$ cat src/rtl/period_meter.sv
// period_meter: measures sig_in edge-to-edge intervals in clk_in cycles,
// flagging when consecutive measurements agree and when sig_in has stalled.
module period_meter #(
    parameter logic [24:0] TIMEOUT = 25'd20000000,
    parameter logic [24:0] TOL     = 25'd0
) (
    input  logic        clk_in,
    input  logic        rst_n_in,
    input  logic        en,
    input  logic        sig_in,
    output logic [24:0] half_period,
    output logic        valid,
    output logic        stable,
    output logic        timeout
);
    typedef enum logic [1:0] {IDLE, COUNT, STALL} state_t;
    state_t state, state_d;
    logic s1, s2, hist, edge_pulse;
    logic prev_ok, prev_ok_d, valid_d, stable_d, timeout_d;
    logic [24:0] cnt, cnt_d, hp_d, meas, diff;
    assign edge_pulse = s2 ^ hist;
    assign meas = cnt + 25'd1;
    assign diff = meas >= half_period ? meas - half_period : half_period - meas;
    // The synchronizer ignores en so that raising en never shows a stale edge
    always_ff @(posedge clk_in or negedge rst_n_in) begin
        if (!rst_n_in) {s1, s2, hist} <= 3'b000;
        else {s1, s2, hist} <= {sig_in, s1, s2};
    end
    always_ff @(posedge clk_in or negedge rst_n_in) begin
        if (!rst_n_in) begin
            state       <= IDLE;
            cnt         <= '0;
            half_period <= '0;
            valid       <= 1'b0;
            stable      <= 1'b0;
            timeout     <= 1'b0;
            prev_ok     <= 1'b0;
        end else begin
            state       <= state_d;
            cnt         <= cnt_d;
            half_period <= hp_d;
            valid       <= valid_d;
            stable      <= stable_d;
            timeout     <= timeout_d;
            prev_ok     <= prev_ok_d;
        end
    end
    always_comb begin
        state_d   = state;
        cnt_d     = cnt;
        hp_d      = half_period;
        valid_d   = 1'b0;
        stable_d  = stable;
        timeout_d = timeout;
        prev_ok_d = prev_ok;
        if (!en) begin
            state_d   = IDLE;
            cnt_d     = '0;
            stable_d  = 1'b0;
            timeout_d = 1'b0;
            prev_ok_d = 1'b0;
        end else begin
            case (state)
                IDLE: begin
                    cnt_d   = '0;
                    state_d = edge_pulse ? COUNT : IDLE;
                end
                COUNT: begin
                    // An edge coinciding with the last counted cycle is a valid measurement
                    if (edge_pulse) begin
                        hp_d      = meas;
                        valid_d   = 1'b1;
                        cnt_d     = '0;
                        stable_d  = prev_ok && (diff <= TOL);
                        prev_ok_d = 1'b1;
                    end else if (cnt == TIMEOUT - 25'd1) begin
                        state_d   = STALL;
                        cnt_d     = '0;
                        timeout_d = 1'b1;
                        stable_d  = 1'b0;
                        prev_ok_d = 1'b0;
                    end else begin
                        cnt_d = meas;
                    end
                end
                STALL: begin
                    if (edge_pulse) begin
                        state_d   = COUNT;
                        cnt_d     = '0;
                        timeout_d = 1'b0;
                    end
                end
                default: state_d = IDLE;
            endcase
        end
    end
endmodule

$ cat config.mk
export PLATFORM = ihp-sg13g2
export DESIGN_NAME = period_meter
export DESIGN_NICKNAME = d
export VERILOG_FILES = /design/src/rtl/period_meter.sv
export SDC_FILE = /design/constraint.sdc
export NUM_CORES = 1
export LEC_CHECK = 0
export BUFFER_PORTS_ARGS = -buffer_cell sg13g2_buf_2
export CAP_MARGIN = 10
export CORE_MARGIN = 18
export CORE_UTILIZATION = 61
export CTS_CLUSTER_SIZE = 4
export DETAILED_ROUTE_END_ITERATION = 8
export GPL_ROUTABILITY_DRIVEN = 0
export GPL_TIMING_DRIVEN = 0
export PLACE_DENSITY_LB_ADDON = 0.15
export SKIP_CTS_REPAIR_TIMING = 1
export SYNTH_ARGS = -nofsm -noshare
export SYNTH_HDL_FRONTEND = slang
export SYNTH_SLANG_ARGS = --single-unit
$ cat constraint.sdc
create_clock -name clk_in -period 1.9 [get_ports clk_in]
set_input_delay 0.475 -clock clk_in [delete_from_list [all_inputs] [get_ports clk_in]]
set_output_delay 0.475 -clock clk_in [all_outputs]
set_load 0.01 [all_outputs]
==> key figures, run 1 <==
Hold path
  – Worst Hold Depth: 0
  – Min-Delay Path Class: reg -> reg
  – Worst hold endpoint: s2
  – HP Start: s1

Pwr
  – Power Total: 2.85 mW
  – Clock group share of total power: 36.0%
  – Logic pwr share: 4.0%
  – Flop pwr share: 60.0%
  – Sw power: 470 uW
  – PD cells: 339 nW/um^2
  – Leakage: 237 nW
  – Maximum vdd drop: 3.22 mV
  – Switching fraction of total power: 16.5%
  – Cell Int Power: 2.38 mW

Drt
  – Drt total wl: 16.3 mm
  – Iteration-0 DRC Markers: 326
  – Metal3 routed WL: 6.91 mm
  – Vias post-DR: 3,875
  – WL Metal4: 1.14 mm
  – DRT Pass-1 Iters: 4
  – Antenna viol nets, final: 0
  – Average wire per standard cell: 28.4 um
  – Vias/cell: 6.75
  – Wire length on Metal2: 8.26 mm
  – DR DRC count: 0

Timing
  – Relative slew slack: 85.6%
  – RSZ-0062 raised after global routing: true
  – Final Skew: 0.00462 ns
  – Min Hold Slack: 0.191 ns
  – Max-fanout violation count: 1
  – Min Tclk post-route: 1.86 ns
  – Worst Max-Slew Pin Slew: 0.362 ns
  – Final period utilization: 98.0%
  – Fin. max-slew vios: 0
  – Max Clock Freq: 537 MHz
  – Finish-stage setup viols: 0
  – Final hold violation count: 0

CTS
  – CTS sink cnt: 59
  – CTS Root Cell: buf_4
  – Clock buffer count from CTS: 17
  – CTS clock-pin slew for the worst setup and hold paths: 0.03 ns
  – Max H-tree Level: 4
  – Worst-skew pair later-pin latency: 0.33 ns
  – CTS tree: built
  – Deepest clock path buffer count: 2

Cells and area
  – N_diodes: 0
  – Most frequent cells in the layout: 73 x o21ai_1, 67 x buf_1, 58 x dfrbpq_1
  – Layout net count: 575
  – Register area: 2890 um^2
  – Area growth syn-to-layout: 18.9%
  – Fillcell total: 537
  – Share of layout cells above drive strength 1: 18.1%
  – Multi-input gate area: 3630 um^2
  – Post-route non-filler standard cell count: 574
  – Most common cell after layout, fill and taps aside: o21ai_1

Logic synthesis
  – Syn Std Cell Area: 7060 um^2
  – Simple-gate portion of the synthesized area: 24.9%
  – Leading area contributor after synthesis: dfrbpq_1
  – Post-Syn Area per Cell: 15.1 um^2
  – Synthesized Nets: 470
  – Mux cell area share after synthesis: 1.54%
  – Post-synth cell types: 34
  – Top cells by area, synth: dfrbpq_1 41%, o21ai_1 9.4%, xnor2_1 6.0%
  – Largest family of logic cells by synthesized area: simple AND/OR/NAND/NOR gates
  – Syn Inst Count: 466
  – Post-synthesis sequential area ratio: 40.9%
  – Share of the synthesized area in the top cell type: 40.9%
  – Synth warn: 1
  – Compound-cell area share of the yosys netlist: 15.3%
  – Synthesized flop and latch total: 59
  – Xor and xnor area share after synthesis: 8.43%

Job
  – Max-Cap Viols: 0

Global routing
  – GR Util Metal3: 16.4%
  – Largest net degree at the start of global routing: 17
  – Global-route wire length before repair: 24.5 mm
  – Busiest layer in global routing: Metal2
  – GR Util Metal2: 28.2%
  – GRT Util Overall: 10.9%
  – Metal4 Track Usage GR: 0.365%
  – Number of global-route vias before repair: 3,626
  – Initial antenna violation count: 0
  – Global route total overflow: 0

Floorplan
  – Die ar.: 20,600 um^2
  – DIE WIDTH: 144 um
  – DIE HEIGHT: 144 um
  – Tap cell count: 0
  – Top Ports: 32
  – Num rows: 28
  – Initial Util: 62.3%
  – Core ar.: 11,300 um^2

Setup path
  – Worst r2r src: cnt[5]
  – WS Path Type: reg -> reg
  – Required @ worst endpoint: 2.11 ns
  – CP Max Fanout: 8
  – CP Data Arrival Time: 2.07 ns
  – Critical Path End Type: register
  – Worst setup SP type: register
  – Reg2Reg Setup Slack: 0.04 ns
  – R2r endpoint: half_period[21]
  – Worst Reg-to-Reg Cells: 16

Status
  – Outcome: complete, but fails checks
  – Failing checks: fanout limit

Place
  – Placed Cells: 533
  – Half-perimeter wire length after placement: 11.9 mm
  – Buffers on Ports: 31
==> metal layers <==
layer   vias up  part of all wire (%)
Metal5        -                     0
Metal4        0                   7.0
Metal1     1877                     -
Metal2     1787                    51
Metal3      211                    42
==> power groups by stage <==
stage          registers (mW)  clock network (mW)  logic [mW]
3_3_place_gp             1.73                   0      0.0991
3_5_place_dp             1.72                   0       0.112
5_1_grt                  1.71                1.10       0.128
6_report                 1.71                1.03       0.115
2_1_floorplan            1.73                   0      0.0526
4_1_cts                  1.71                1.03       0.114
==> area by class of cell <==
type	instances	area share [%]
plain buffers	46	6.59
clock buffers	17	4.67
clock inverters	5	0.324
inverters	16	1.04
multi-input cells	344	43.2
flip-flops and latches	59	34.4
repair buffers	87	9.70
==> per-stage QoR <==
stage	setup slack [ns]	cell area, um^2	utilization, %	setup TNS (ns)
after floorplan	0.413	7060	-	0
after global placement	0.0542	7340	64.8	0
after detailed placement	-0.215	7600	67.1	-0.218
after CTS	-0.256	8020	70.8	-0.271
after global routing	-0.0304	8400	74.1	-0.0342
final	0.0379	8400	74.1	0
==> cell families (layout without fill, tap and decap cells) <==
logic type,after synthesis,count (layout)
AND/OR/NAND/NOR,186,186
AO/OA/AOI/OAI,111,111
buffers and inverters,63,171
flip-flops,59,59
XOR/XNOR,41,41
multiplexers,6,6
==> flip-flops by register name (all words and copies together), names as in the netlist <==
signal and cells:
cnt 25, half_period 25, state 2, hist 1, prev_ok 1, s1 1, s2 1, stable 1
timeout 1, valid 1
==> worst max path at each step <==
stage | endpoint | start | slack (ns) | cells after the start
floorplan | stable | cnt[0] | 0.41 | 9
global placement | stable | cnt[0] | 0.05 | 9
detailed placement | stable | cnt[8] | -0.21 | 11
CTS | stable | cnt[8] | -0.26 | 11
global route | stable | cnt[5] | -0.03 | 12
finish | half_period[21] | cnt[5] | 0.04 | 16
==> synth_stat cells, drive strengths merged <==
cell / count
a21o: 12
a21oi: 17
a221oi: 3
a22oi: 6
and2: 9
and3: 5
and4: 6
buf: 47
dfrbpq: 59
inv: 16
mux2: 6
nand2: 51
nand2b: 10
nand3: 18
nand3b: 4
nand4: 14
nor2: 25
nor2b: 4
nor3: 14
nor4: 20
o21ai: 73
or2: 4
or3: 2
xnor2: 29
xor2: 12
==> critical path, stage by stage (launching register included) <==
cell      delay (ns)
dfrbpq_1        0.22
buf_8           0.11
and3_1          0.14
buf_8           0.09
nand3_1         0.10
buf_2           0.12
buf_8           0.09
nor4_2          0.20
buf_1           0.12
buf_1           0.07
buf_1           0.07
buf_1           0.06
buf_1           0.06
buf_1           0.06
buf_1           0.08
xnor2_1         0.09
o21ai_1         0.06
No activity file was read; power rests on OpenSTA's default activity.
==> run 2, diff against run 1 <==
Settings changed: CELL_PAD_IN_SITES_DETAIL_PLACEMENT set to 2, CELL_PAD_IN_SITES_GLOBAL_PLACEMENT set to 2, CORE_UTILIZATION 61 to 40, REMOVE_ABC_BUFFERS set to 1.
==> run 2 against run 1 <==
Compared with the run above:
- the flow still finishes with violations (fanout limit)
- clock power barely moved
- critical path depth shrank 7
- worst setup slack improved by 0.049 ns
- register-to-register slack better by 0.05 ns
- worst hold slack better by 0.015 ns
- cell count shrank 3.5%
==> key figures, run 2 (synthesized netlist as in run 1, its figures left out) <==
Cells and area
  – Most common cell after layout, fill and taps aside: o21ai_1
  – Most frequent cells in the layout: 73 x o21ai_1, 58 x buf_1, 52 x dfrbpq_1
  – Layout net count: 555 (-3.5%)
  – Post-route non-filler standard cell count: 554 (-3.5%)
  – Share of layout cells above drive strength 1: 18.2% (+0.11 points)
  – Largest regs: cnt x25, half_period x25, state x2
  – N_diodes: 0 (unchanged)
  – Area growth syn-to-layout: 14.7%

Drt
  – Vias post-DR: 3,723 (-3.9%)
  – Drt total wl: 18.6 mm (+14%)
  – DRT Pass-1 Iters: 4 (unchanged)
  – DR DRC count: 0 (unchanged)
  – Antenna viol nets, final: 0 (unchanged)
  – Average wire per standard cell: 33.5 um (+18%)
  – Iteration-0 DRC Markers: 268 (-18%)
  – Vias/cell: 6.72 (-0.45%)

CTS
  – Deepest clock path buffer count: 2 (unchanged)
  – CTS Root Cell: buf_4
  – CTS tree: built
  – Worst-skew pair later-pin latency: 0.34 ns (about the same)
  – Clock buffer count from CTS: 17 (unchanged)
  – CTS sink cnt: 59 (unchanged)
  – CTS clock-pin slew for the worst setup and hold paths: 0.03 ns (about the same)
  – Max H-tree Level: 4 (unchanged)

Job
  – Max-Cap Viols: 0 (unchanged)

Global routing
  – Largest net degree at the start of global routing: 17 (unchanged)
  – Initial antenna violation count: 0 (unchanged)
  – GR Util Metal3: 12.4% (-4.0 points)
  – Number of global-route vias before repair: 3,697 (+2.0%)
  – Global-route wire length before repair: 27.3 mm (+11%)
  – Metal4 Track Usage GR: 0.144% (-0.22 points)
  – GRT Util Overall: 8.75% (-2.1 points)
  – Global route total overflow: 0 (unchanged)
  – Busiest layer in global routing: Metal2
  – GR Util Metal2: 23.9% (-4.3 points)

Setup path
  – Worst setup SP type: register
  – Critical Path End Type: register
  – WS Path Type: reg -> reg
  – Worst path cell trace: xor2_1 > buf_1 > nor2_1 > and2_1 > buf_1 > buf_4 > nand2b_2 > nor4_1 > a21o_1
  – Crit-path slowest cell: nor4_1
  – Critical Path Max Stage Delay: 0.23 ns (about the same)
  – CP Data Arrival Time: 2.03 ns (-0.04 ns)
  – CP Max Fanout: 8 (unchanged)
  – Cell mode on critical path: buf_1
  – Required @ worst endpoint: 2.12 ns (about the same)

Timing
  – Final Skew: 0.00624 ns (+0.00162 ns)
  – Relative slew slack: 84.1% (-1.4 points)
  – Final hold violation count: 0 (unchanged)
  – Fin. max-slew vios: 0 (unchanged)
  – Final period utilization: 95.4% (-2.6 points)
  – Min Tclk post-route: 1.81 ns (-0.0489 ns)
  – Finish-stage setup viols: 0 (unchanged)
  – Max-fanout violation count: 1 (unchanged)
  – RSZ-0062 raised after global routing: true
  – Setup TNS: 0 ns (unchanged)
  – Worst Max-Slew Pin Slew: 0.398 ns (+0.0361 ns)
  – Max Clock Freq: 552 MHz (+2.7%)

Status
  – Outcome: complete, but fails checks
  – Failing checks: fanout limit

Floorplan
  – Initial Util: 41.5% (-21 points)
  – Core ar.: 17,000 um^2 (+50%)
  – Num rows: 34 (+21%)
  – DIE WIDTH: 169 um (+18%)
  – DIE HEIGHT: 169 um (+18%)
  – Tap cell count: 0 (unchanged)
  – Top Ports: 32 (unchanged)
  – Die ar.: 28,500 um^2 (+38%)

Place
  – Half-perimeter wire length after placement: 13.5 mm (+14%)
  – Placed Cells: 497 (-6.8%)
  – Buffers on Ports: 31 (unchanged)

Pwr
  – Power Total: 2.86 mW (+0.28%)
  – Maximum vdd drop: 3.93 mV (+22%)
  – PD cells: 353 nW/um^2 (+4.0%)
  – Leakage: 586 nW (+150%)

Hold path
  – Min-Delay Path Class: reg -> reg
==> run 2: changes by cell type in the layout (fill, tap and decap cells not counted), sizes merged <==
cell,delta
buf,-20
==> run 2: worst paths after layout <==
check,start,to,slack [ns],cells after the start
worst max register to register,hist,cnt[20],0.09,9
worst max-delay path,hist,cnt[20],0.09,9
worst min-delay path,s1,s2,0.21,0
max in group asynchronous,rst_n_in,cnt[15],0.76,4
min in group asynchronous,rst_n_in,half_period[15],0.52,2
worst min register to register,s1,s2,0.21,0
==> run 2: critical path, delay by kind of cell (launching register included) <==
kind                      cells  cell delay [ns]
DFF                           1             0.20
and+or+nand+nor               4             0.68
AOI/OAI and AO/OA             1             0.13
buffers and inverters         3             0.54
xor gates and xnor gates      1             0.14
==> run 2: layout make-up <==
type	instances	area, um^2
fill	1123	8930
sequential	59	2900
clock inverter	5	27.2
inverter	16	87.1
multi-input combinational	344	3620
clock buffer	17	392
timing repair buffer	113	1070
==> run 2: per-layer routing <==
| metal | routed length [um] | part of all wire [%] |
|---|---|---|
| Metal5 | 17 | 0.092 |
| Metal4 | 530 | 2.9 |
| Metal3 | 7440 | 40 |
| Metal2 | 10600 | 57 |
==> run 2: power by group <==
group          internal [mW]  total [mW]  switching, mW
sequential              1.70        1.71         0.0107
combinational         0.0428       0.122         0.0794
clock                  0.642        1.02          0.382
==> run 2: through the flow <==
step                      area, um^2  hold slack (ns)  setup WS [ns]  util, %
after floorplan                 6520            0.184         -0.359        -
final                           8100            0.205         0.0869     47.6
after global placement          6810            0.185          -1.33     40.0
after CTS                       7570            0.208         -0.428     44.4
after detailed placement        7150            0.197         -0.437     42.0
after global routing            8100            0.174        -0.0268     47.6
==> run 3, diff against run 2 <==
Settings changed: ABC_AREA set to 1, CORE_UTILIZATION 40 to 38, REMOVE_ABC_BUFFERS 1 to unset.
==> run 3 against run 2 <==
Compared with the run above:
- the run ends with fanout limit, setup timing unresolved
- fmax decreased by 15%
- global-route usage down 1.4 points
- sequential cell count is the same
- count of clock-buffer cells in the layout unchanged
- sequential power rose by 30%
- combinational power increased to 6.6 times the previous value
- synthesized area decreased by 18%
- core utilization decreased by 0.26 points
- critical endpoint is now stable
- largest cell class is now flip-flops and latches
==> key figures, run 3 <==
Pwr
  – Logic pwr share: 19.7% (+15 points)
  – Maximum vdd drop: 8.36 mV (+110%)
  – Switching fraction of total power: 24.6% (+8.0 points)
  – Clock group share of total power: 25.5% (-10 points)
  – Leakage: 510 nW (-13%)
  – Sw power: 1.00 mW (+110%)
  – Cell Int Power: 3.07 mW (+29%)
  – PD cells: 579 nW/um^2 (+64%)
  – Flop pwr share: 54.8% (-5.1 points)

Logic synthesis
  – Synth warn: 1 (unchanged)
  – Post-Syn Area per Cell: 14.0 um^2 (-7.5%)
  – Synthesized flop and latch total: 59 (unchanged)
  – Top post-synthesis cells by count: 111 x nand2_1, 59 x dfrbpq_1, 49 x nor2_1
  – Share of the synthesized area in the top cell type: 50.2% (+9.2 points)
  – Synth Flop Type: dfrbpq_1
  – Post-synthesis sequential area ratio: 50.2% (+9.2 points)
  – Post-synth cell types: 20 (-41%)
  – Syn Std Cell Area: 5760 um^2 (-18%)
  – Top cells by area, synth: dfrbpq_1 50%, nand2_1 14%, nor2_1 6.2%
  – Top-count cell post-synth: nand2_1
  – Syn Inst Count: 411 (-12%)
  – Synthesized Nets: 415
  – Leading area contributor after synthesis: dfrbpq_1

Setup path
  – Required @ worst endpoint: 2.12 ns (about the same)
  – CP Max Fanout: 4 (-4)
  – Critical Path End Type: register
  – Worst setup SP type: register
  – Reg2Reg Setup Slack: -0.23 ns (-0.32 ns)
  – CP Data Arrival Time: 2.35 ns (+0.32 ns)
  – WS Path Type: reg -> reg

Timing
  – Final Skew: 0.00921 ns (+0.00297 ns)
  – Max-fanout violation count: 1 (unchanged)
  – RSZ-0062 raised after global routing: true
  – Max Clock Freq: 469 MHz (-15%)
  – Final period utilization: 112% (+17 points)
  – Setup TNS: -0.230 ns (-0.230 ns)
  – Worst setup margin: -0.230 ns (-0.317 ns)
  – Relative slew slack: 81.4% (-2.7 points)
  – Fin. max-slew vios: 0 (unchanged)
  – Finish-stage setup viols: 1 (+1)
  – Worst Max-Slew Pin Slew: 0.466 ns (+0.0677 ns)
  – Final hold violation count: 0 (unchanged)
  – Min Tclk post-route: 2.13 ns (+0.317 ns)

Drt
  – Drt total wl: 14.3 mm (-23%)
  – DRT Pass-1 Iters: 4 (unchanged)
  – DR DRC count: 0 (unchanged)
  – Antenna viol nets, final: 0 (unchanged)
  – Vias post-DR: 3,057 (-18%)
  – Vias/cell: 5.82 (-13%)
  – Iteration-0 DRC Markers: 166 (-38%)
  – Average wire per standard cell: 27.3 um (-19%)

Floorplan
  – DIE HEIGHT: 159 um (-5.8%)
  – Die ar.: 25,300 um^2 (-11%)
  – Num rows: 32 (-5.9%)
  – Core ar.: 14,900 um^2 (-13%)
  – Initial Util: 38.8% (-2.7 points)
  – Tap cell count: 0 (unchanged)
  – DIE WIDTH: 159 um (-5.8%)
  – Top Ports: 32 (unchanged)

Global routing
  – Largest net degree at the start of global routing: 17 (unchanged)
  – Initial antenna violation count: 0 (unchanged)
  – Global route total overflow: 0 (unchanged)
  – Number of global-route vias before repair: 3,142 (-15%)
  – Global-route wire length before repair: 21.1 mm (-23%)
  – GRT Util Overall: 7.35% (-1.4 points)

CTS
  – Deepest clock path buffer count: 2 (unchanged)
  – CTS Root Cell: buf_4
  – CTS clock-pin slew for the worst setup and hold paths: 0.03 ns (about the same)
  – Clock buffer count from CTS: 17 (unchanged)
  – CTS tree: built
  – Worst-skew pair later-pin latency: 0.34 ns (about the same)
  – Max H-tree Level: 4 (unchanged)
  – CTS sink cnt: 59 (unchanged)

Cells and area
  – Area growth syn-to-layout: 22.0%
  – Layout net count: 526 (-5.2%)
  – Most frequent cells in the layout: 95 x nand2_1, 59 x buf_1, 57 x dfrbpq_1
  – Largest regs: cnt x25, half_period x25, state x2
  – Share of layout cells above drive strength 1: 18.1% (-0.14 points)
  – N_diodes: 0 (unchanged)
  – Most common cell after layout, fill and taps aside: nand2_1

Place
  – Buffers on Ports: 31 (unchanged)
  – DP Worst Slack: -0.490 ns (-0.0531 ns)
  – Half-perimeter wire length after placement: 10.2 mm (-24%)

Status
  – Failing checks: fanout limit, setup timing
  – Outcome: complete, but fails checks

Hold path
  – Min-Delay Path Class: reg -> reg

Job
  – Max-Cap Viols: 0 (unchanged)
==> run 3: final timing paths <==
path,end,from,depth (start not counted)
max,stable,cnt[1],18
min,s2,s1,0
max reg2reg,stable,cnt[1],18
min reg2reg,s2,s1,0
max in group asynchronous,half_period[24],rst_n_in,4
min in group asynchronous,stable,rst_n_in,2
==> run 3: worst max-delay path: stages, from the launching register on <==
cell and delay, ns:
dfrbpq_2 0.20, nand2_2 0.09, nor3_2 0.14, nand3_1 0.15
nor2b_1 0.09, nand3_1 0.15, nor2_2 0.11, buf_2 0.11
nand4_1 0.14, buf_2 0.13, nand2_2 0.04, nand2b_1 0.06
nand2_1 0.04, nand3_1 0.15, nor2_2 0.11, nand2_2 0.07
nor3_2 0.11, nand2_1 0.08, nand2_1 0.05
==> run 3: per-stage QoR <==
step	power (mW)	utilization [%]	instance area [um^2]	hold WS (ns)	instances
after global placement	2.98	40.6	6040	0.187	442
after floorplan	2.64	-	5760	0.184	411
after global routing	4.29	47.3	7030	0.194	525
final	4.07	47.3	7030	0.202	525
after detailed placement	3.03	41.5	6170	0.189	459
after CTS	4.07	44.3	6580	0.205	481
==> run 3: power groups by stage <==
| stage | sequential (mW) | clock, mW | combinational (mW) |
|---|---|---|---|
| 5_1_grt | 2.27 | 1.12 | 0.912 |
| 4_1_cts | 2.23 | 1.05 | 0.787 |
| 3_3_place_gp | 2.24 | 0 | 0.738 |
| 2_1_floorplan | 2.27 | 0 | 0.368 |
| 6_report | 2.23 | 1.04 | 0.802 |
| 3_5_place_dp | 2.25 | 0 | 0.784 |
==> run 3: logic make-up after synthesis <==
group,synth area share [%]
XOR/XNOR,3.02
AND/OR/NAND/NOR,32.2
AO/OA/AOI/OAI,9.35
buffers and inverters,5.29
flip-flops,50.2
==> run 3: layer usage <==
metal | global-route usage (%) | vias up | wire, um
Metal1 | - | 1595 | -
Metal2 | 19.6 | 1442 | 8390
Metal3 | 10.8 | 20 | 5850
Metal4 | 0 | 0 | 89
Metal5 | 0 | - | 0
==> run 3: area by class of cell <==
cell class                 count  area (um^2)
buffer                         9         65.3
clock buffer                  17          392
fill                        1009         7830
sequential                    59         2890
timing repair buffer          92          749
clock inverter                 5         27.2
multi-input combinational    299         2660
inverter                      44          240
